This design was run with a modified .lib file in place of the original IHP SG13G2 PDK's. Gate delays, capacitances and power were changed (see the excerpt below), so these are not the results of the original IHP SG13G2. The PDK's .lef, .gds and wire RC files are unchanged.

**config.mk**
```make
export PLATFORM = ihp-sg13g2
export DESIGN_NAME = stopwatch_dp
export DESIGN_NICKNAME = d
export VERILOG_FILES = /design/src/rtl/stopwatch_pkg.sv /design/src/rtl/stopwatch_tick_gen.sv /design/src/rtl/stopwatch_dp.sv
export SDC_FILE = /design/constraint.sdc
export NUM_CORES = 1
export LEC_CHECK = 0
export BUFFER_PORTS_ARGS = -buffer_cell sg13g2_buf_4
export CAP_MARGIN = 15
export CORE_MARGIN = 20
export CORE_UTILIZATION = 50
export DETAILED_ROUTE_END_ITERATION = 7
export LIB_FILES = /design/modified/sg13g2_stdcell_typ_1p20V_25C.lib
export PLACE_DENSITY = 0.79
export SLEW_MARGIN = 25
export SYNTH_ARGS = -nofsm -noshare
export SYNTH_HDL_FRONTEND = slang
export SYNTH_HIERARCHICAL = 1
export SYNTH_SLANG_ARGS = --single-unit
```
**constraint.sdc**
```tcl
create_clock -name clk -period 2.1 [get_ports clk]
set_input_delay 0.21 -clock clk [delete_from_list [all_inputs] [get_ports clk]]
set_output_delay 0.21 -clock clk [all_outputs]
set_load 0.005 [all_outputs]
```
**src/rtl/stopwatch_pkg.sv**
```systemverilog
// stopwatch_pkg: shared moduli, field widths and time record for the stopwatch blocks.
package stopwatch_pkg;
  localparam int TICK_HZ  = 100;
  localparam int MSEC_MAX = 100;
  localparam int SEC_MAX  = 60;
  localparam int MIN_MAX  = 60;
  localparam int HOUR_MAX = 24;
  localparam int MSEC_W   = 7;
  localparam int SEC_W    = 6;
  localparam int MIN_W    = 6;
  localparam int HOUR_W   = 5;
  typedef struct packed {
    logic [HOUR_W-1:0] hour;
    logic [MIN_W-1:0]  min;
    logic [SEC_W-1:0]  sec;
    logic [MSEC_W-1:0] msec;
  } time_t;
endpackage

```
**src/rtl/stopwatch_tick_gen.sv**
```systemverilog
// stopwatch_tick_gen: run/clear-gated clock divider producing the centisecond advance strobe.
module stopwatch_tick_gen #(
  parameter int CLK_FREQ_HZ = 100_000_000,
  parameter int TICK_HZ     = stopwatch_pkg::TICK_HZ
)(
  input  logic clk,
  input  logic rst,
  input  logic i_run,
  input  logic i_clear,
  output logic o_adv,
  output logic o_tick
);
  localparam int DIV = CLK_FREQ_HZ / TICK_HZ;
  localparam int DW  = $clog2(DIV);
  if (DIV < 2 || DIV * TICK_HZ != CLK_FREQ_HZ) begin : g_bad_div
    $error("stopwatch_tick_gen: CLK_FREQ_HZ/TICK_HZ must be an integer >= 2");
  end
  logic [DW-1:0] r_div;
  // o_adv is the edge on which the counters step; o_tick is its registered echo
  assign o_adv = i_run && !i_clear && r_div == DW'(DIV - 1);
  always_ff @(posedge clk) begin
    if (rst || i_clear) begin
      r_div  <= '0;
      o_tick <= 1'b0;
    end else begin
      o_tick <= o_adv;
      r_div  <= o_adv ? '0 : i_run ? r_div + 1'b1 : r_div;
    end
  end
endmodule

```
**src/rtl/stopwatch_dp.sv**
```systemverilog
// stopwatch_dp: 100 Hz divider feeding a single-edge cascade of msec/sec/min/hour counters.
module stopwatch_dp #(
  parameter int CLK_FREQ_HZ = 100_000_000,
  parameter int TICK_HZ     = stopwatch_pkg::TICK_HZ,
  parameter int MSEC_MAX    = stopwatch_pkg::MSEC_MAX,
  parameter int SEC_MAX     = stopwatch_pkg::SEC_MAX,
  parameter int MIN_MAX     = stopwatch_pkg::MIN_MAX,
  parameter int HOUR_MAX    = stopwatch_pkg::HOUR_MAX
)(
  input  logic                            clk,
  input  logic                            rst,
  input  logic                            i_runstop,
  input  logic                            i_clear,
  output logic [stopwatch_pkg::MSEC_W-1:0] o_msec,
  output logic [stopwatch_pkg::SEC_W-1:0]  o_sec,
  output logic [stopwatch_pkg::MIN_W-1:0]  o_min,
  output logic [stopwatch_pkg::HOUR_W-1:0] o_hour,
  output logic                            o_tick
);
  import stopwatch_pkg::*;
  if (MSEC_MAX > 2**MSEC_W || SEC_MAX > 2**SEC_W || MIN_MAX > 2**MIN_W || HOUR_MAX > 2**HOUR_W) begin : g_bad_mod
    $error("stopwatch_dp: modulus exceeds field width");
  end
  logic  w_adv;
  logic  w_ms_wrap;
  logic  w_s_wrap;
  logic  w_m_wrap;
  logic  w_h_wrap;
  time_t r_t;
  stopwatch_tick_gen #(
    .CLK_FREQ_HZ(CLK_FREQ_HZ),
    .TICK_HZ    (TICK_HZ)
  ) u_tick (
    .clk    (clk),
    .rst    (rst),
    .i_run  (i_runstop),
    .i_clear(i_clear),
    .o_adv  (w_adv),
    .o_tick (o_tick)
  );
  assign w_ms_wrap = r_t.msec == MSEC_W'(MSEC_MAX - 1);
  assign w_s_wrap  = r_t.sec  == SEC_W'(SEC_MAX - 1);
  assign w_m_wrap  = r_t.min  == MIN_W'(MIN_MAX - 1);
  assign w_h_wrap  = r_t.hour == HOUR_W'(HOUR_MAX - 1);
  // carries decode the current values, so a full rollover lands on one edge
  always_ff @(posedge clk) begin
    if (rst || i_clear) r_t <= '0;
    else if (w_adv) begin
      r_t.msec <= w_ms_wrap ? '0 : r_t.msec + 1'b1;
      if (w_ms_wrap) r_t.sec <= w_s_wrap ? '0 : r_t.sec + 1'b1;
      if (w_ms_wrap && w_s_wrap) r_t.min <= w_m_wrap ? '0 : r_t.min + 1'b1;
      if (w_ms_wrap && w_s_wrap && w_m_wrap) r_t.hour <= w_h_wrap ? '0 : r_t.hour + 1'b1;
    end
  end
  assign o_msec = r_t.msec;
  assign o_sec  = r_t.sec;
  assign o_min  = r_t.min;
  assign o_hour = r_t.hour;
endmodule

```
**ihp-sg13g2_excerpts/config.mk**
```make
# Some lines of ihp-sg13g2/config.mk
# The design's config.mk overrides what is set with ?=.
export DONT_USE_CELLS += \
sg13g2_lgcp_1 \
sg13g2_sighold \
sg13g2_slgcp_1 \
sg13g2_dfrbp_2
export MIN_ROUTING_LAYER    ?= Metal2
export MAX_ROUTING_LAYER    ?= Metal5
```
**ihp-sg13g2_excerpts/tech.lef**
```lef
# Some lines of ihp-sg13g2/lef/sg13g2_tech.lef
LAYER Metal2
  TYPE ROUTING ;
  DIRECTION VERTICAL ;
  PITCH 0.48 ;
  WIDTH 0.20 ;
END Metal2
LAYER Metal3
  TYPE ROUTING ;
  DIRECTION HORIZONTAL ;
  PITCH 0.42 ;
  WIDTH 0.20 ;
END Metal3
LAYER Metal4
  TYPE ROUTING ;
  DIRECTION VERTICAL ;
  PITCH 0.48 ;
  WIDTH 0.20 ;
END Metal4
LAYER Metal5
  TYPE ROUTING ;
  DIRECTION HORIZONTAL ;
  PITCH 0.42 ;
  WIDTH 0.20 ;
END Metal5
# Some lines of ihp-sg13g2/lef/sg13g2_stdcell.lef
SITE CoreSite
  CLASS CORE ;
  SIZE 0.48 BY 3.78 ;
END CoreSite
```
**ihp-sg13g2_excerpts/setRC.tcl**
```tcl
# Some lines of ihp-sg13g2/setRC.tcl
# kohm/um and pF/um, for estimates until the routed wires are extracted.
set_layer_rc -layer Metal2 -resistance 2.53519E-03 -capacitance 1.69121E-04
set_layer_rc -layer Metal3 -resistance 1.54329E-03 -capacitance 1.82832E-04
set_layer_rc -layer Metal4 -resistance 6.31424E-04 -capacitance 1.66454E-04
set_layer_rc -layer Metal5 -resistance 6.84051E-04 -capacitance 8.57431E-05
set_wire_rc -signal -resistance 2.07259E-03 -capacitance 1.73072E-04
set_wire_rc -clock -resistance 2.48603E-03 -capacitance 1.44812E-04
```
**ihp-sg13g2_excerpts/modified/cells.lib**
```liberty
/* modified .lib: these are not the original PDK's values */
/* An excerpt, not the whole library; the values are the modified ones that the flow read. Cells:
   for some kinds of gate, the type with the most total area after synthesis (run 1). It also covers
   part of the worst setup path after synthesis (run 1). Delay tables are given for some arcs of
   that path, cut to the rows and columns near its slews and loads. Of an arc's conditions, only
   those that set its delay on the path are kept. The other tables are samples, cut to their first
   index points. Everything else is left out. */
/* /design/modified/sg13g2_stdcell_typ_1p20V_25C.lib (modified) */
library (sg13g2_stdcell_typ_1p20V_25C) {
  delay_model : table_lookup;
  capacitive_load_unit (1,pf);
  leakage_power_unit : "1pW";
  time_unit : "1ns";
  voltage_unit : "1V";
  nom_voltage : 1.2;
  power_lut_template (POWER_7x7ds1) {
    variable_1 : input_transition_time;
    variable_2 : total_output_net_capacitance;
  }
  lu_table_template (TIMING_DELAY_7x7ds1) {
    variable_1 : input_net_transition;
    variable_2 : total_output_net_capacitance;
  }
  power_lut_template (passive_POWER_7x1ds1) {
    variable_1 : input_transition_time;
  }
  cell (sg13g2_a221oi_1) {
    area : 14.5152;
    cell_leakage_power : 162.592;
    pin (Y) {
      direction : "output";
      function : "!((A1*A2)+(B1*B2)+C1)";
      timing () {
        related_pin : "A1";
        timing_sense : negative_unate;
        timing_type : combinational;
        cell_rise (TIMING_DELAY_7x7ds1) {
          index_1 ("0.0186, 0.0966");
          index_2 ("0.001, 0.0234");
          values ( \
            "0.129216, 0.371893", \
            "0.163516, 0.408738" \
          );
        }
      }
    }
    pin (A1) {
      direction : "input";
      capacitance : 0.00272923;
    }
    pin (A2) {
      direction : "input";
      capacitance : 0.00276227;
    }
    pin (B1) {
      direction : "input";
      capacitance : 0.00269057;
    }
    pin (B2) {
      direction : "input";
      capacitance : 0.00277894;
    }
    pin (C1) {
      direction : "input";
      capacitance : 0.00262743;
    }
  }
  cell (sg13g2_and2_1) {
    area : 9.072;
    cell_leakage_power : 74.3094;
    pin (X) {
      direction : "output";
      function : "(A*B)";
    }
    pin (A) {
      direction : "input";
      capacitance : 0.00244086;
    }
    pin (B) {
      direction : "input";
      capacitance : 0.00243468;
    }
  }
  cell (sg13g2_and4_1) {
    area : 14.5152;
    pin (X) {
      direction : "output";
      function : "(A*B*C*D)";
      timing () {
        related_pin : "A";
        timing_sense : positive_unate;
        timing_type : combinational;
        cell_rise (TIMING_DELAY_7x7ds1) {
          index_1 ("0.0966, 0.174, 0.3294");
          index_2 ("0.001, 0.0234");
          values ( \
            "0.165439, 0.261525", \
            "0.193689, 0.290829", \
            "0.236339, 0.335795" \
          );
        }
      }
    }
    pin (A) {
      direction : "input";
      capacitance : 0.00227498;
    }
    pin (B) {
      direction : "input";
      capacitance : 0.00239596;
    }
    pin (C) {
      direction : "input";
      capacitance : 0.00239154;
    }
    pin (D) {
      direction : "input";
      capacitance : 0.00239918;
    }
  }
  cell (sg13g2_buf_1) {
    area : 7.2576;
    cell_leakage_power : 58.468;
    pin (X) {
      direction : "output";
      function : "A";
    }
    pin (A) {
      direction : "input";
      capacitance : 0.00237656;
    }
  }
  cell (sg13g2_buf_8) {
    area : 23.5872;
    pin (X) {
      direction : "output";
      function : "A";
      timing () {
        related_pin : "A";
        timing_sense : positive_unate;
        timing_type : combinational;
        cell_rise (TIMING_DELAY_7x7ds1) {
          index_1 ("0.0186, 0.0966");
          index_2 ("0.001, 0.1872, 0.312");
          values ( \
            "0.0469311, 0.108117, 0.144966", \
            "0.0786899, 0.140864, 0.177587" \
          );
        }
      }
    }
    pin (A) {
      direction : "input";
      capacitance : 0.00899407;
    }
  }
  cell (sg13g2_dfrbpq_1) {
    area : 48.9888;
    cell_leakage_power : 454.359;
    pin (Q) {
      direction : "output";
      function : "IQ";
      timing () {
        related_pin : "CLK";
        timing_sense : non_unate;
        timing_type : rising_edge;
        cell_rise (TIMING_DELAY_7x7ds1) {
          index_1 ("0.0186, 0.0966");
          index_2 ("0.001, 0.0234");
          values ( \
            "0.229779, 0.325687", \
            "0.285008, 0.381762" \
          );
        }
      }
    }
    pin (CLK) {
      direction : "input";
      capacitance : 0.00232653;
      internal_power () {
        rise_power (passive_POWER_7x1ds1) {
          index_1 ("0.0186, 0.0966, 0.174");
          values ( \
            "0.0127038, 0.0122596, 0.0122899" \
          );
        }
      }
    }
    pin (D) {
      direction : "input";
      capacitance : 0.00119248;
    }
    pin (RESET_B) {
      direction : "input";
      capacitance : 0.00427279;
    }
    ff (IQ,IQN) {
      clear : "RESET_B'";
      clocked_on : "CLK";
      next_state : "D";
    }
  }
  cell (sg13g2_inv_1) {
    area : 5.4432;
    cell_leakage_power : 60.4831;
    pin (Y) {
      direction : "output";
      function : "!(A)";
      timing () {
        related_pin : "A";
        timing_sense : negative_unate;
        timing_type : combinational;
        cell_rise (TIMING_DELAY_7x7ds1) {
          index_1 ("0.0186, 0.0966, 0.174");
          index_2 ("0.001, 0.0234");
          values ( \
            "0.0222099, 0.0916887", \
            "0.0430201, 0.137569", \
            "0.053416, 0.173912" \
          );
        }
      }
    }
    pin (A) {
      direction : "input";
      capacitance : 0.0025807;
    }
  }
  cell (sg13g2_mux2_1) {
    area : 18.144;
    cell_leakage_power : 177.364;
    pin (X) {
      direction : "output";
      function : "(!S*A0)+(S*A1)";
      timing () {
        related_pin : "S";
        timing_sense : negative_unate;
        timing_type : combinational;
        when : "(A0 * !A1)";
        cell_fall (TIMING_DELAY_7x7ds1) {
          index_1 ("0.0186, 0.0966, 0.174, 0.3294");
          index_2 ("0.001, 0.0234");
          values ( \
            "0.191278, 0.282464", \
            "0.237349, 0.328436", \
            "0.266707, 0.357631", \
            "0.308819, 0.399873" \
          );
        }
      }
    }
    pin (A0) {
      direction : "input";
      capacitance : 0.00283616;
    }
    pin (A1) {
      direction : "input";
      capacitance : 0.0029423;
    }
    pin (S) {
      direction : "input";
      capacitance : 0.00515132;
    }
  }
  cell (sg13g2_nand3_1) {
    area : 9.072;
    pin (Y) {
      direction : "output";
      function : "!(A*B*C)";
      timing () {
        related_pin : "B";
        timing_sense : negative_unate;
        timing_type : combinational;
        cell_fall (TIMING_DELAY_7x7ds1) {
          index_1 ("0.0186, 0.0966");
          index_2 ("0.001, 0.0234, 0.039");
          values ( \
            "0.0687761, 0.243349, 0.363321", \
            "0.102298, 0.287754, 0.40833" \
          );
        }
      }
    }
    pin (A) {
      direction : "input";
      capacitance : 0.00290857;
    }
    pin (B) {
      direction : "input";
      capacitance : 0.00303958;
    }
    pin (C) {
      direction : "input";
      capacitance : 0.00300896;
    }
  }
  cell (sg13g2_nand4_1) {
    area : 10.8864;
    cell_leakage_power : 49.4488;
    pin (Y) {
      direction : "output";
      function : "!(A*B*C*D)";
    }
    pin (A) {
      direction : "input";
      capacitance : 0.00289974;
    }
    pin (B) {
      direction : "input";
      capacitance : 0.00304044;
    }
    pin (C) {
      direction : "input";
      capacitance : 0.00305936;
    }
    pin (D) {
      direction : "input";
      capacitance : 0.00302933;
    }
  }
  cell (sg13g2_nor3_1) {
    area : 9.072;
    cell_leakage_power : 50.3946;
    pin (Y) {
      direction : "output";
      function : "!(A+B+C)";
      internal_power () {
        related_pin : "C";
        rise_power (POWER_7x7ds1) {
          index_1 ("0.0186, 0.0966, 0.174");
          index_2 ("0.001, 0.0234");
          values ( \
            "0.00564185, 0.00626245", \
            "0.00538546, 0.00585499", \
            "0.00560913, 0.00574908" \
          );
        }
      }
    }
    pin (A) {
      direction : "input";
      capacitance : 0.00255933;
    }
    pin (B) {
      direction : "input";
      capacitance : 0.00256892;
    }
    pin (C) {
      direction : "input";
      capacitance : 0.00246395;
    }
  }
  cell (sg13g2_nor4_2) {
    area : 21.7728;
    pin (Y) {
      direction : "output";
      function : "!(A+B+C+D)";
      timing () {
        related_pin : "C";
        timing_sense : negative_unate;
        timing_type : combinational;
        cell_rise (TIMING_DELAY_7x7ds1) {
          index_1 ("0.0186, 0.0966, 0.174");
          index_2 ("0.001, 0.0468, 0.078");
          values ( \
            "0.123511, 0.494783, 0.74378", \
            "0.155473, 0.530049, 0.779799", \
            "0.176958, 0.562838, 0.812911" \
          );
        }
      }
    }
    pin (A) {
      direction : "input";
      capacitance : 0.00489505;
    }
    pin (B) {
      direction : "input";
      capacitance : 0.00485959;
    }
    pin (C) {
      direction : "input";
      capacitance : 0.00482125;
    }
    pin (D) {
      direction : "input";
      capacitance : 0.00470387;
    }
  }
  cell (sg13g2_o21ai_1) {
    area : 9.072;
    cell_leakage_power : 121.574;
    pin (Y) {
      direction : "output";
      function : "!((A1+A2)*B1)";
      timing () {
        related_pin : "A1";
        timing_sense : negative_unate;
        timing_type : combinational;
        cell_rise (TIMING_DELAY_7x7ds1) {
          index_1 ("0.0186, 0.0966, 0.174");
          index_2 ("0.001, 0.0234");
          values ( \
            "0.0975886, 0.326495", \
            "0.139209, 0.373807", \
            "0.166271, 0.414297" \
          );
        }
      }
    }
    pin (A1) {
      direction : "input";
      capacitance : 0.00279839;
    }
    pin (A2) {
      direction : "input";
      capacitance : 0.0027727;
    }
    pin (B1) {
      direction : "input";
      capacitance : 0.00266399;
    }
  }
  cell (sg13g2_or3_1) {
    area : 12.7008;
    cell_leakage_power : 92.6615;
    pin (X) {
      direction : "output";
      function : "(A+B+C)";
    }
    pin (A) {
      direction : "input";
      capacitance : 0.00267206;
    }
    pin (B) {
      direction : "input";
      capacitance : 0.00260346;
    }
    pin (C) {
      direction : "input";
      capacitance : 0.00247517;
    }
  }
  cell (sg13g2_or4_1) {
    area : 14.5152;
    pin (X) {
      direction : "output";
      function : "(A+B+C+D)";
      timing () {
        related_pin : "C";
        timing_sense : positive_unate;
        timing_type : combinational;
        cell_fall (TIMING_DELAY_7x7ds1) {
          index_1 ("0.0966, 0.174, 0.3294");
          index_2 ("0.001, 0.0234");
          values ( \
            "0.230238, 0.334972", \
            "0.255877, 0.361636", \
            "0.296674, 0.406009" \
          );
        }
      }
    }
    pin (A) {
      direction : "input";
      capacitance : 0.00266549;
    }
    pin (B) {
      direction : "input";
      capacitance : 0.00257206;
    }
    pin (C) {
      direction : "input";
      capacitance : 0.00253832;
    }
    pin (D) {
      direction : "input";
      capacitance : 0.00245376;
    }
  }
  cell (sg13g2_tiehi) {
    area : 7.2576;
    cell_leakage_power : 34.259;
    pin (L_HI) {
      direction : "output";
      function : "1";
    }
  }
  cell (sg13g2_xnor2_1) {
    area : 14.5152;
    cell_leakage_power : 118.808;
    pin (Y) {
      direction : "output";
      function : "!(A^B)";
      timing () {
        related_pin : "A";
        timing_sense : non_unate;
        timing_type : combinational;
        cell_rise (TIMING_DELAY_7x7ds1) {
          index_1 ("0.0186, 0.0966, 0.174");
          index_2 ("0.001, 0.0234, 0.039");
          values ( \
            "0.0815942, 0.279622, 0.414521", \
            "0.122907, 0.327875, 0.463319", \
            "0.148571, 0.369551, 0.506165" \
          );
        }
      }
      internal_power () {
        related_pin : "B";
        rise_power (POWER_7x7ds1) {
          index_1 ("0.0186, 0.0966");
          index_2 ("0.001, 0.0234");
          values ( \
            "0.00986378, 0.00982278", \
            "0.00944566, 0.00964115" \
          );
        }
      }
    }
    pin (A) {
      direction : "input";
      capacitance : 0.00550935;
    }
    pin (B) {
      direction : "input";
      capacitance : 0.00498654;
    }
  }
}
```
Results with the modified .lib:
Use of the excerpt's cells after synthesis (run 1)

Instances and area:

| cell                          | count | area of all instances (sq um) |
|---|---|---|
| dfrbpq_1                      | 45    | 2,204.5 |
| nor3_1                        | 27    | 244.9 |
| xnor2_1                       | 12    | 174.2 |
| mux2_1                        | 8     | 145.2 |
| nand4_1                       | 13    | 141.5 |
| nand3_1                       | 14    | 127.0 |
| o21ai_1                       | 14    | 127.0 |
| nor4_2                        | 5     | 108.9 |
| and2_1                        | 10    | 90.7 |
| or3_1                         | 6     | 76.2 |
| a221oi_1                      | 5     | 72.6 |
| or4_1                         | 5     | 72.6 |
| buf_1                         | 9     | 65.3 |
| inv_1                         | 12    | 65.3 |
| and4_1                        | 3     | 43.5 |
| buf_8                         | 1     | 23.6 |
| tiehi                         | 2     | 14.5 |
| types not in the excerpt (15) | 81    | 789.3 |
| all cells                     | 272   | 4,586.8 |

Cell delays on the worst setup path before layout (run 1)

OpenSTA, ideal clock, no wires.

Path type: register to register
Launch clock arrival: 0.0000 ns

Arcs:

| cell     | arc      | transitions  | slew at the input (ns) | fanout | output load (pF) | cell delay (ns) |
|---|---|---|---|---|---|---|
| dfrbpq_1 | CLK -> Q | rise -> rise | 0.0000                 | 4      | 0.0150           | 0.2763 |
| nand4_1  | B -> Y   | rise -> fall | 0.1041                 | 2      | 0.0070           | 0.1917 |
| nor4_2   | C -> Y   | fall -> rise | 0.1555                 | 2      | 0.0047           | 0.2027 |
| and4_1   | A -> X   | rise -> rise | 0.1548                 | 1      | 0.0028           | 0.1945 |
| buf_2    | A -> X   | rise -> rise | 0.0474                 | 9      | 0.0293           | 0.0954 |
| buf_8    | A -> X   | rise -> rise | 0.0594                 | 13     | 0.0364           | 0.0753 |
| nand3_1  | B -> Y   | rise -> fall | 0.0279                 | 4      | 0.0100           | 0.1434 |
| or4_1    | C -> X   | fall -> fall | 0.1543                 | 4      | 0.0152           | 0.3161 |
| buf_2    | A -> X   | fall -> fall | 0.0979                 | 10     | 0.0280           | 0.1133 |
| nor4_2   | C -> Y   | fall -> rise | 0.0474                 | 1      | 0.0052           | 0.1694 |
| mux2_1   | S -> X   | rise -> fall | 0.1517                 | 1      | 0.0012           | 0.2590 |

Arrival: 2.0371 ns
Required time: 1.9150 ns
Path slack: -0.1221 ns

Results with the modified .lib:
==> key figures, run 1 <==
Final layout
  – Fill count: roughly 440
  – Util after Layout: 0.6600
  – Ant diodes: 0
  – Nets: slightly below 400
  – Layout area overhead: 24.68%
  – Finished Cell Area: 0.005719 mm2
  – Proportion of layout cells with a drive suffix above 1: 0.1499

Synthesis
  – Post-synthesis sequential element count: 45
  – Cell taking the most area after synthesis: dfrbpq_1
  – Commonest cells in the synthesized netlist: dfrbpq_1, nor3_1, nand2_1, nor2_1
  – Post-Syn Area: ~0.0046 mm2
  – Count leader, synth: dfrbpq_1
  – Primary FF master, synth: dfrbpq_1
  – Cells after synthesis: 272
  – Synth warnings: 4
  – Syn avg cell area: 16.86 um2
  – Cell variety after synth: 32
  – Seq/Total Area, Yosys: 0.4806
  – Share of Yosys cell area claimed by the top area cell type: 0.4806
  – Area contributors post-synth: dfrbpq_1, nor3_1, xnor2_1, xor2_1, mux2_1

Clocking
  – CTS Buf Count: 9
  – Clk slew on worst S/H paths: around 0.04 ns
  – CTS HTree Levels: 3
  – CTS Sinks: 45
  – Worst-case clock buffer depth: 2
  – Clock latency on the worst-skew pair: between 0.15 and 0.2 ns
  – CTS tree: built
  – CTS Hold Buffers Added: 0
  – Root Buffer: buf_4

Floorplanning
  – Starting Density: 0.5293
  – I/O pins: 29
  – Die Y: 135.8 um
  – Core box area: 0.008666 mm2
  – Die area: ~0.018 mm2
  – Tapcell Cnt: 0
  – Row count: 24
  – Die width: about 140 um

Drt
  – Routed Antenna Nets: 0
  – Wire length per cell: between 20 and 25 um
  – Vias: approximately 2.2k
  – DRT Pass-1 Iters: 4
  – Initial DRC count: 122
  – Total wire length: 7974 um
  – Drt via density: roughly 5.6
  – # DRC: 0

Worst setup path
  – Worst EP required: roughly 2.1 ns
  – Worst-path cell chain: nand4_1 > buf_2 > nor4_2 > and4_1 > nand3_1 > or4_1 > buf_4 > buf_1 > nor4_2 > mux2_1
  – CP Max Fanout: 3
  – Critical path's largest stage delay: 0.29 ns
  – Kind of critical path: flip-flop to flip-flop
  – Setup slack, reg-to-reg: 0.03 ns
  – CP startpoint kind: flip-flop
  – Most frequent CP cell: nor4_2
  – Arrival time at the worst endpoint: ~2.1 ns
  – Crit path capture type: flip-flop
  – Worst path slowest cell: mux2_1

Global route
  – Vias in the first global route: ~2.3k
  – First-pass GRT wire length: 13210 um
  – Initial antenna violation count: 0
  – Grt total ovfl: 0
  – Pin count of the biggest net entering global routing: 9
  – Global Route Usage Sum: 0.06366

STA
  – Final Hold Viols: 0
  – RSZ-0062 raised after global routing: true
  – Setup-failing EPs final: 0
  – Highest clock rate: ~0.48 GHz
  – Worst setup margin: 0.03112 ns
  – Fin crit share: 0.9852
  – Clock Skew: roughly 0.0038 ns
  – Setup TNS: 0 ns
  – Minimum period implied by the final worst setup slack: around 2.1 ns
  – Worst Tran Pin Value: about 0.39 ns
  – Final Max Tran Viols: 0
  – Max-fanout violation count: 0
  – Slew HR: 0.8458

Job
  – Max Cap Violations: 0

Placed design
  – Placement Cell Area: between 0.005 and 0.006 mm2
  – GPL Wtd Cong: ~0.49
  – DP HPWL: slightly above 6000 um
  – Pre-CTS WS: -0.05295 ns
  – Port Buffers: 28

Status
  – Status: completed

Pwr
  – Power density over the cells: between 300 and 400 mW/mm2
  – Tot Pwr: 1837 uW
  – VDD IR-drop max: 2.939 mV
  – Lkg Pwr: ~0.13 uW

Min path
  – Worst min-delay path class: input port to flip-flop
flip-flops by register name (all words and copies together), names as in the netlist:
signal / count
o_hour: 5
o_min: 6
o_msec: 7
o_sec: 6
u_tick/o_tick: 1
u_tick/r_div: 20
cell type report:
cell class / count / area [um2] / share of cell area
Inverter: 12 / 65.32 / 0.01142
Sequential cell: 45 / 2210 / 0.3864
Timing Repair Buffer: 71 / 747.5 / 0.1307
Tie cell: 45 / 326.6 / 0.05711
Clock buffer: 16 / 181.4 / 0.03173
Multi-Input combinational cell: 198 / 2188 / 0.3826
cell families after synthesis:
family / share of synthesized area
AOI/OAI and AO/OA: 0.05815
xor gates and xnor gates: 0.07278
buffers and inverters: 0.04470
DFF: 0.4806
muxes: 0.03165
other: 0.003165
and+or+nand+nor: 0.3089
layout by cell type, fill, tap and decap left out, types with 3 or more instances in the layout:
| cell type | count |
|---|---|
| or2_1 | 3 |
| or4_1 | 5 |
| xnor2_1 | 12 |
| a221oi_1 | 5 |
| nand4_1 | 13 |
| inv_1 | 12 |
| tiehi | 45 |
| and2_1 | 10 |
| nor4_1 | 8 |
| and4_1 | 3 |
| xor2_1 | 11 |
| a21oi_1 | 6 |
| nor2_1 | 17 |
| dfrbpq_2 | 3 |
| o21ai_1 | 14 |
| buf_2 | 3 |
| mux2_1 | 8 |
| nor4_2 | 6 |
| dfrbpq_1 | 42 |
| buf_4 | 38 |
| nor3_2 | 3 |
| or3_1 | 6 |
| nand3_1 | 14 |
| buf_1 | 45 |
| nand2_1 | 19 |
| nor3_1 | 25 |
critical path, delay by kind of cell, from the launching register on:
family | cells | cell delay [ns]
buffers and inverters | 3 | 0.25
flip-flops | 1 | 0.27
multiplexers | 1 | 0.29
AND/OR/NAND/NOR | 6 | 1.09
timing repair:
item,4_1_cts,5_1_grt
setup buffers,2,5
pin swaps,3,6
gates resized for setup,1,5
endpoints found under the setup margin,10,18
metrics by stage:
| step | hold slack, ns | cells |
|---|---|---|
| floorplan | 0.3951 | 315 |
| global placement | 0.4753 | 365 |
| detailed placement | 0.4806 | 365 |
| CTS | 0.3791 | 383 |
| global route | 0.4220 | 387 |
| finish | 0.3924 | 387 |
final timing paths:
path	from	to	cells after the start
setup / recovery	u_tick/r_div[9]	o_hour[2]	10
hold / removal	rst	u_tick/r_div[19]	3
setup reg to reg	u_tick/r_div[9]	o_hour[2]	10
hold reg to reg	u_tick/r_div[19]	u_tick/r_div[19]	2
per-layer routing:
metal | track usage | part of all wire | vias to the layer above | wire (um)
Metal3 | 0.1011 | 0.44 | 39 | 3510
Metal4 | 0 | 0.030 | 0 | 238
Metal5 | 0 | 0 | - | 0
Metal1 | - | - | 1188 | -
Metal2 | 0.1607 | 0.53 | 936 | 4225
power breakdown:
part	internal (uW)	switching [uW]
registers	1330	0.543
clock network	289	180
logic	11.2	22.7
(Power assumes the default switching activity.)
==> run 2: changes to the inputs <==
RECOVER_POWER = 100   (was default)
SKIP_LAST_GASP = 1   (was default)
Results with the modified .lib:
==> run 2 against run 1 <==
- utilization unchanged
- critical path depth unchanged
- clock skew about the same
- clock power about the same
- die area unchanged
- first-iteration DRC count up 12%
- wire length up 0.83%
- global-route usage unchanged
- fmax about the same
- combinational power about the same
- sequential share of layout area unchanged
- critical path type unchanged
==> key figures, run 2 (same netlist as run 1, synthesis figures left out) <==
Worst setup path
  – CP Max Fanout: 3
  – Crit path capture type: flip-flop
  – CP startpoint kind: flip-flop
  – Kind of critical path: flip-flop to flip-flop
  – Arrival time at the worst endpoint: 2.08 ns
  – Worst EP required: 2.11 ns

STA
  – Slew HR: 0.8464
  – Setup-failing EPs final: 0
  – Highest clock rate: 0.4836 GHz
  – Final hold slack: roughly 0.39 ns
  – Final Hold Viols: 0
  – Worst Tran Pin Value: 0.3851 ns
  – Max-fanout violation count: 0
  – Fin crit share: 0.9846
  – Clock Skew: approximately 0.0036 ns
  – RSZ-0062 raised after global routing: true
  – Minimum period implied by the final worst setup slack: about 2.1 ns
  – Final Max Tran Viols: 0

Pwr
  – Power density over the cells: 321.3 mW/mm2
  – Clock Power Share: 0.255
  – Flop pwr share: 0.726
  – Sw frac: 0.1108
  – Internal power: about 1600 uW
  – VDD IR-drop max: 2.939 mV
  – Logic gate share of total power: 0.018
  – Lkg Pwr: between 0.1 and 0.15 uW
  – Tot Pwr: ~1800 uW
  – P_sw: 203.6 uW

Final layout
  – Proportion of layout cells with a drive suffix above 1: 0.09561
  – Ant diodes: 0
  – Finished Layout Cells: 387
  – Util after Layout: 0.6600
  – Sequential cell area: 0.002210 mm2
  – Largest register FFs: 20
  – Largest Register: u_tick/r_div
  – Layout area overhead: 24.68%
  – Commonest non-fill, non-tap cells in the layout: buf_1, tiehi, dfrbpq_1
  – Nets: 386
  – Fill count: approximately 440
  – Footprint of the multi-input gates: about 0.0022 mm2

Drt
  – Initial DRC count: roughly 140
  – DRT Pass-1 Iters: 4
  – Vias: around 2.2k
  – Drt via density: between 5 and 6
  – Routed Antenna Nets: 0
  – Wire length per cell: around 21 um
  – # DRC: 0
  – Total wire length: ~8000 um

Placed design
  – Port Buffers: 28
  – GPL Wtd Cong: around 0.49
  – Placed insts: between 300 and 400
  – DP HPWL: ~6200 um

Clocking
  – CTS tree: built
  – CTS Hold Buffers Added: 0
  – Clk slew on worst S/H paths: 0.04 ns
  – Root Buffer: buf_4
  – CTS Buf Count: 9
  – Worst-case clock buffer depth: 2
  – Clock latency on the worst-skew pair: 0.19 ns
  – CTS HTree Levels: 3
  – CTS Sinks: 45

Global route
  – Pin count of the biggest net entering global routing: 9
  – Vias in the first global route: 2251
  – Grt total ovfl: 0
  – Initial antenna violation count: 0
  – First-pass GRT wire length: ~13000 um
  – Global Route Usage Sum: 0.06366

Floorplanning
  – Core box area: 0.008666 mm2
  – Starting Density: 0.5293
  – Die width: 135.8 um
  – Tapcell Cnt: 0
  – Row count: 24
  – Die area: 0.01844 mm2
  – Die Y: approximately 140 um
  – I/O pins: 29

Min path
  – Worst min-delay path class: input port to flip-flop

Job
  – Max Cap Violations: 0

Status
  – Status: completed
## run 2: changes by cell type in the layout (fill, tap and decap cells not counted)
cell           delta
dlygate4sd2_1    +21
buf_4            -21
## run 2: routing by layer
layer / routed length (um) / share of wire / vias up / global-route usage
Metal5: 0 / 0 / - / 0
Metal4: 215 / 0.027 / 0 / 0
Metal2: 4248 / 0.53 / 954 / 0.1607
Metal3: 3577 / 0.44 / 45 / 0.1011
Metal1: - / - / 1186 / -
## run 2: power by group through the flow
stage                     combinational (uW)  clock (uW)  sequential (uW)
after floorplan                         19.4           0             1350
after global placement                  31.9           0             1350
after detailed placement                32.3           0             1350
after CTS                               32.5         482             1330
after global routing                    39.0         516             1330
final                                   34.0         469             1330
## run 2: through the flow
stage	worst slack [ns]	cell area, um2	setup TNS, ns
floorplan	-0.07371	4919	-0.2690
global placement	0.03274	5454	0
detailed placement	-0.05295	5454	-0.2553
CTS	-0.009677	5668	-0.009677
global route	-0.09806	5719	-0.5907
finish	0.03232	5719	0
## run 2: worst max-delay path: stages (launching register included)
cell      delay (ns)
dfrbpq_2        0.27
nand4_1         0.14
buf_2           0.10
nor4_2          0.17
and4_1          0.23
nand3_1         0.14
or4_1           0.26
buf_4           0.09
buf_1           0.06
nor4_2          0.15
mux2_1          0.29
## run 2: worst paths after layout
kind,startpoint,to,slack (ns),cells after the start
setup / recovery,u_tick/r_div[9],o_hour[2],0.03,10
hold / removal,rst,u_tick/r_div[19],0.39,3
setup reg to reg,u_tick/r_div[9],o_hour[2],0.03,10
hold reg to reg,u_tick/r_div[19],u_tick/r_div[19],0.50,2
## run 2: area by class of cell
type / instances / area share
tie: 45 / 0.05711
clock buffer: 16 / 0.03173
sequential: 45 / 0.3864
timing repair buffer: 71 / 0.1307
multi-input combinational: 198 / 0.3826
inverter: 12 / 0.01142
## run 2: what timing repair did
item / in CTS / in global routing
gates resized for setup: 1 / 5
pin swaps: 3 / 6
setup buffers: 2 / 5
setup endpoints to repair: 10 / 18
==> run 3: changes to the inputs <==
CORE_ASPECT_RATIO = 0.7   (was default)
Results with the modified .lib:
==> run 3 against run 2 <==
- the flow now finishes with violations (setup timing)
- fmax decreased by 2.6%
- first-iteration DRC count decreased by 15%
- flip-flop and latch count unchanged
- setup slack got worse by 0.055 ns
- sequential power about the same
- wire length increased by 4.9%
- power increased by 0.11%
- count of clock-buffer cells in the layout unchanged
- final area about the same
==> key figures, run 3 (same netlist as run 1, synthesis figures left out) <==
Floorplanning
  – Tapcell Cnt: 0
  – Row count: 20
  – I/O pins: 29
  – Starting Density: 0.5311
  – Die Y: ~120 um
  – Die area: around 0.019 mm2
  – Die width: roughly 150 um
  – Core box area: between 0.008 and 0.009 mm2

Global route
  – Vias in the first global route: about 2.2k
  – Global Route Usage Sum: 0.06345
  – Initial antenna violation count: 0
  – Grt total ovfl: 0
  – Pin count of the biggest net entering global routing: 9
  – First-pass GRT wire length: between 10000 and 15000 um

Worst setup path
  – Crit path capture type: flip-flop
  – Worst reg2reg path startpoint: u_tick/r_div[9]
  – CP Max Fanout: 3
  – Worst EP required: approximately 2.1 ns
  – Setup slack, reg-to-reg: -0.02 ns
  – Reg2reg end: o_hour[4]
  – FF-to-FF path depth: 8
  – Kind of critical path: flip-flop to flip-flop
  – Arrival time at the worst endpoint: between 2 and 2.5 ns
  – CP startpoint kind: flip-flop

STA
  – Setup-failing EPs final: 3
  – RSZ-0062 raised after global routing: true
  – Minimum period implied by the final worst setup slack: 2.123 ns
  – Slew HR: 0.8188
  – Fin crit share: 1.011
  – Clock Skew: a little over 0.007 ns
  – Worst Tran Pin Value: between 0.4 and 0.5 ns
  – Worst setup margin: -0.02254 ns
  – Highest clock rate: 0.4711 GHz
  – Max-fanout violation count: 0
  – Final Max Tran Viols: 0
  – Final Hold Viols: 0

Drt
  – Wire length per cell: around 22 um
  – Initial DRC count: approximately 120
  – DRT Pass-1 Iters: 4
  – Total wire length: roughly 8400 um
  – Routed Antenna Nets: 0
  – # DRC: 0
  – Vias: approximately 2.2k
  – Drt via density: around 5.7

Clocking
  – CTS HTree Levels: 3
  – CTS Sinks: 45
  – CTS Buf Count: 9
  – Clock latency on the worst-skew pair: 0.19 ns
  – Root Buffer: buf_4
  – CTS Hold Buffers Added: 0
  – Worst-case clock buffer depth: 2
  – CTS tree: built
  – Clk slew on worst S/H paths: ~0.04 ns

Pwr
  – Lkg Pwr: roughly 0.13 uW
  – VDD IR-drop max: ~2.5 mV
  – Tot Pwr: around 1800 uW
  – Power density over the cells: approximately 320 mW/mm2

Final layout
  – Fill count: about 430
  – Util after Layout: 0.6620
  – Layout area overhead: 24.64%
  – Finished Cell Area: between 0.005 and 0.006 mm2
  – Nets: ~390
  – Largest register FFs: 20
  – Largest Register: u_tick/r_div
  – Commonest non-fill, non-tap cells in the layout: buf_1, tiehi, dfrbpq_1
  – Commonest non-fill, non-tap cell in the layout: buf_1
  – Ant diodes: 0
  – Proportion of layout cells with a drive suffix above 1: 0.1057

Placed design
  – Pre-CTS WS: -0.06204 ns
  – DP HPWL: 6482 um
  – Placement Cell Area: ~0.0054 mm2
  – Port Buffers: 28
  – GPL Wtd Cong: slightly below 0.5

Job
  – Max Cap Violations: 0

Min path
  – Worst min-delay path class: input port to flip-flop
  – Min-Delay Startpoint: rst
  – Hold-critical path endpoint: u_tick/r_div[14]
  – Hold depth: 3

Status
  – Failing checks: setup timing
  – Status: complete, but fails checks
## run 3: per-stage QoR
stage | hold slack [ns] | TNS (ns) | instances
finish | 0.3518 | -0.04945 | 388
global route | 0.3624 | -0.8897 | 388
CTS | 0.3447 | -0.004099 | 382
detailed placement | 0.4891 | -0.2200 | 364
global placement | 0.4709 | 0 | 364
floorplan | 0.3951 | -0.2690 | 315
## run 3: report_power, final
group	internal, uW	switching [uW]
sequential	1330	0.558
combinational	11.5	22.9
clock	289	182
## run 3: critical path, stage by stage (launching register included)
cell      delay (ns)
dfrbpq_2        0.27
nand4_1         0.19
nor4_2          0.22
and4_1          0.24
nand3_1         0.15
or4_1           0.31
buf_1           0.08
nor4_2          0.19
mux2_1          0.30
## run 3: area by class of cell
type	count	area [um2]	area share
clock buffers	16	181.4	0.03174
inverters	12	65.32	0.01142
multi-input cells	198	2201	0.3850
flip-flops and latches	45	2210	0.3865
tie cells	45	326.6	0.05712
repair buffers	72	733.0	0.1282
## run 3: worst max path at each step
stage / start / depth (start not counted) / endpoint / slack, ns
after floorplan: u_tick/r_div[18] / 9 / o_hour[3] / -0.07
after global placement: u_tick/r_div[18] / 7 / o_hour[4] / 0.05
after detailed placement: u_tick/r_div[4] / 7 / o_hour[4] / -0.06
after CTS: u_tick/r_div[18] / 7 / o_hour[1] / -0.003
after global routing: u_tick/r_div[9] / 8 / o_hour[0] / -0.13
final: u_tick/r_div[9] / 8 / o_hour[4] / -0.02
## run 3: repair_timing
action / 4_1_cts / 5_1_grt
resized for setup: 0 / 6
endpoints found under the setup margin: 9 / 14
setup buffers: 2 / 6
gates cloned: 0 / 0
pin swaps: 2 / 8
## run 3: per-layer routing
layer	global-route usage	up-vias	wire, um
Metal5	0	-	0
Metal2	0.1549	992	4283
Metal4	0	0	141
Metal1	-	1187	-
Metal3	0.1054	40	4006
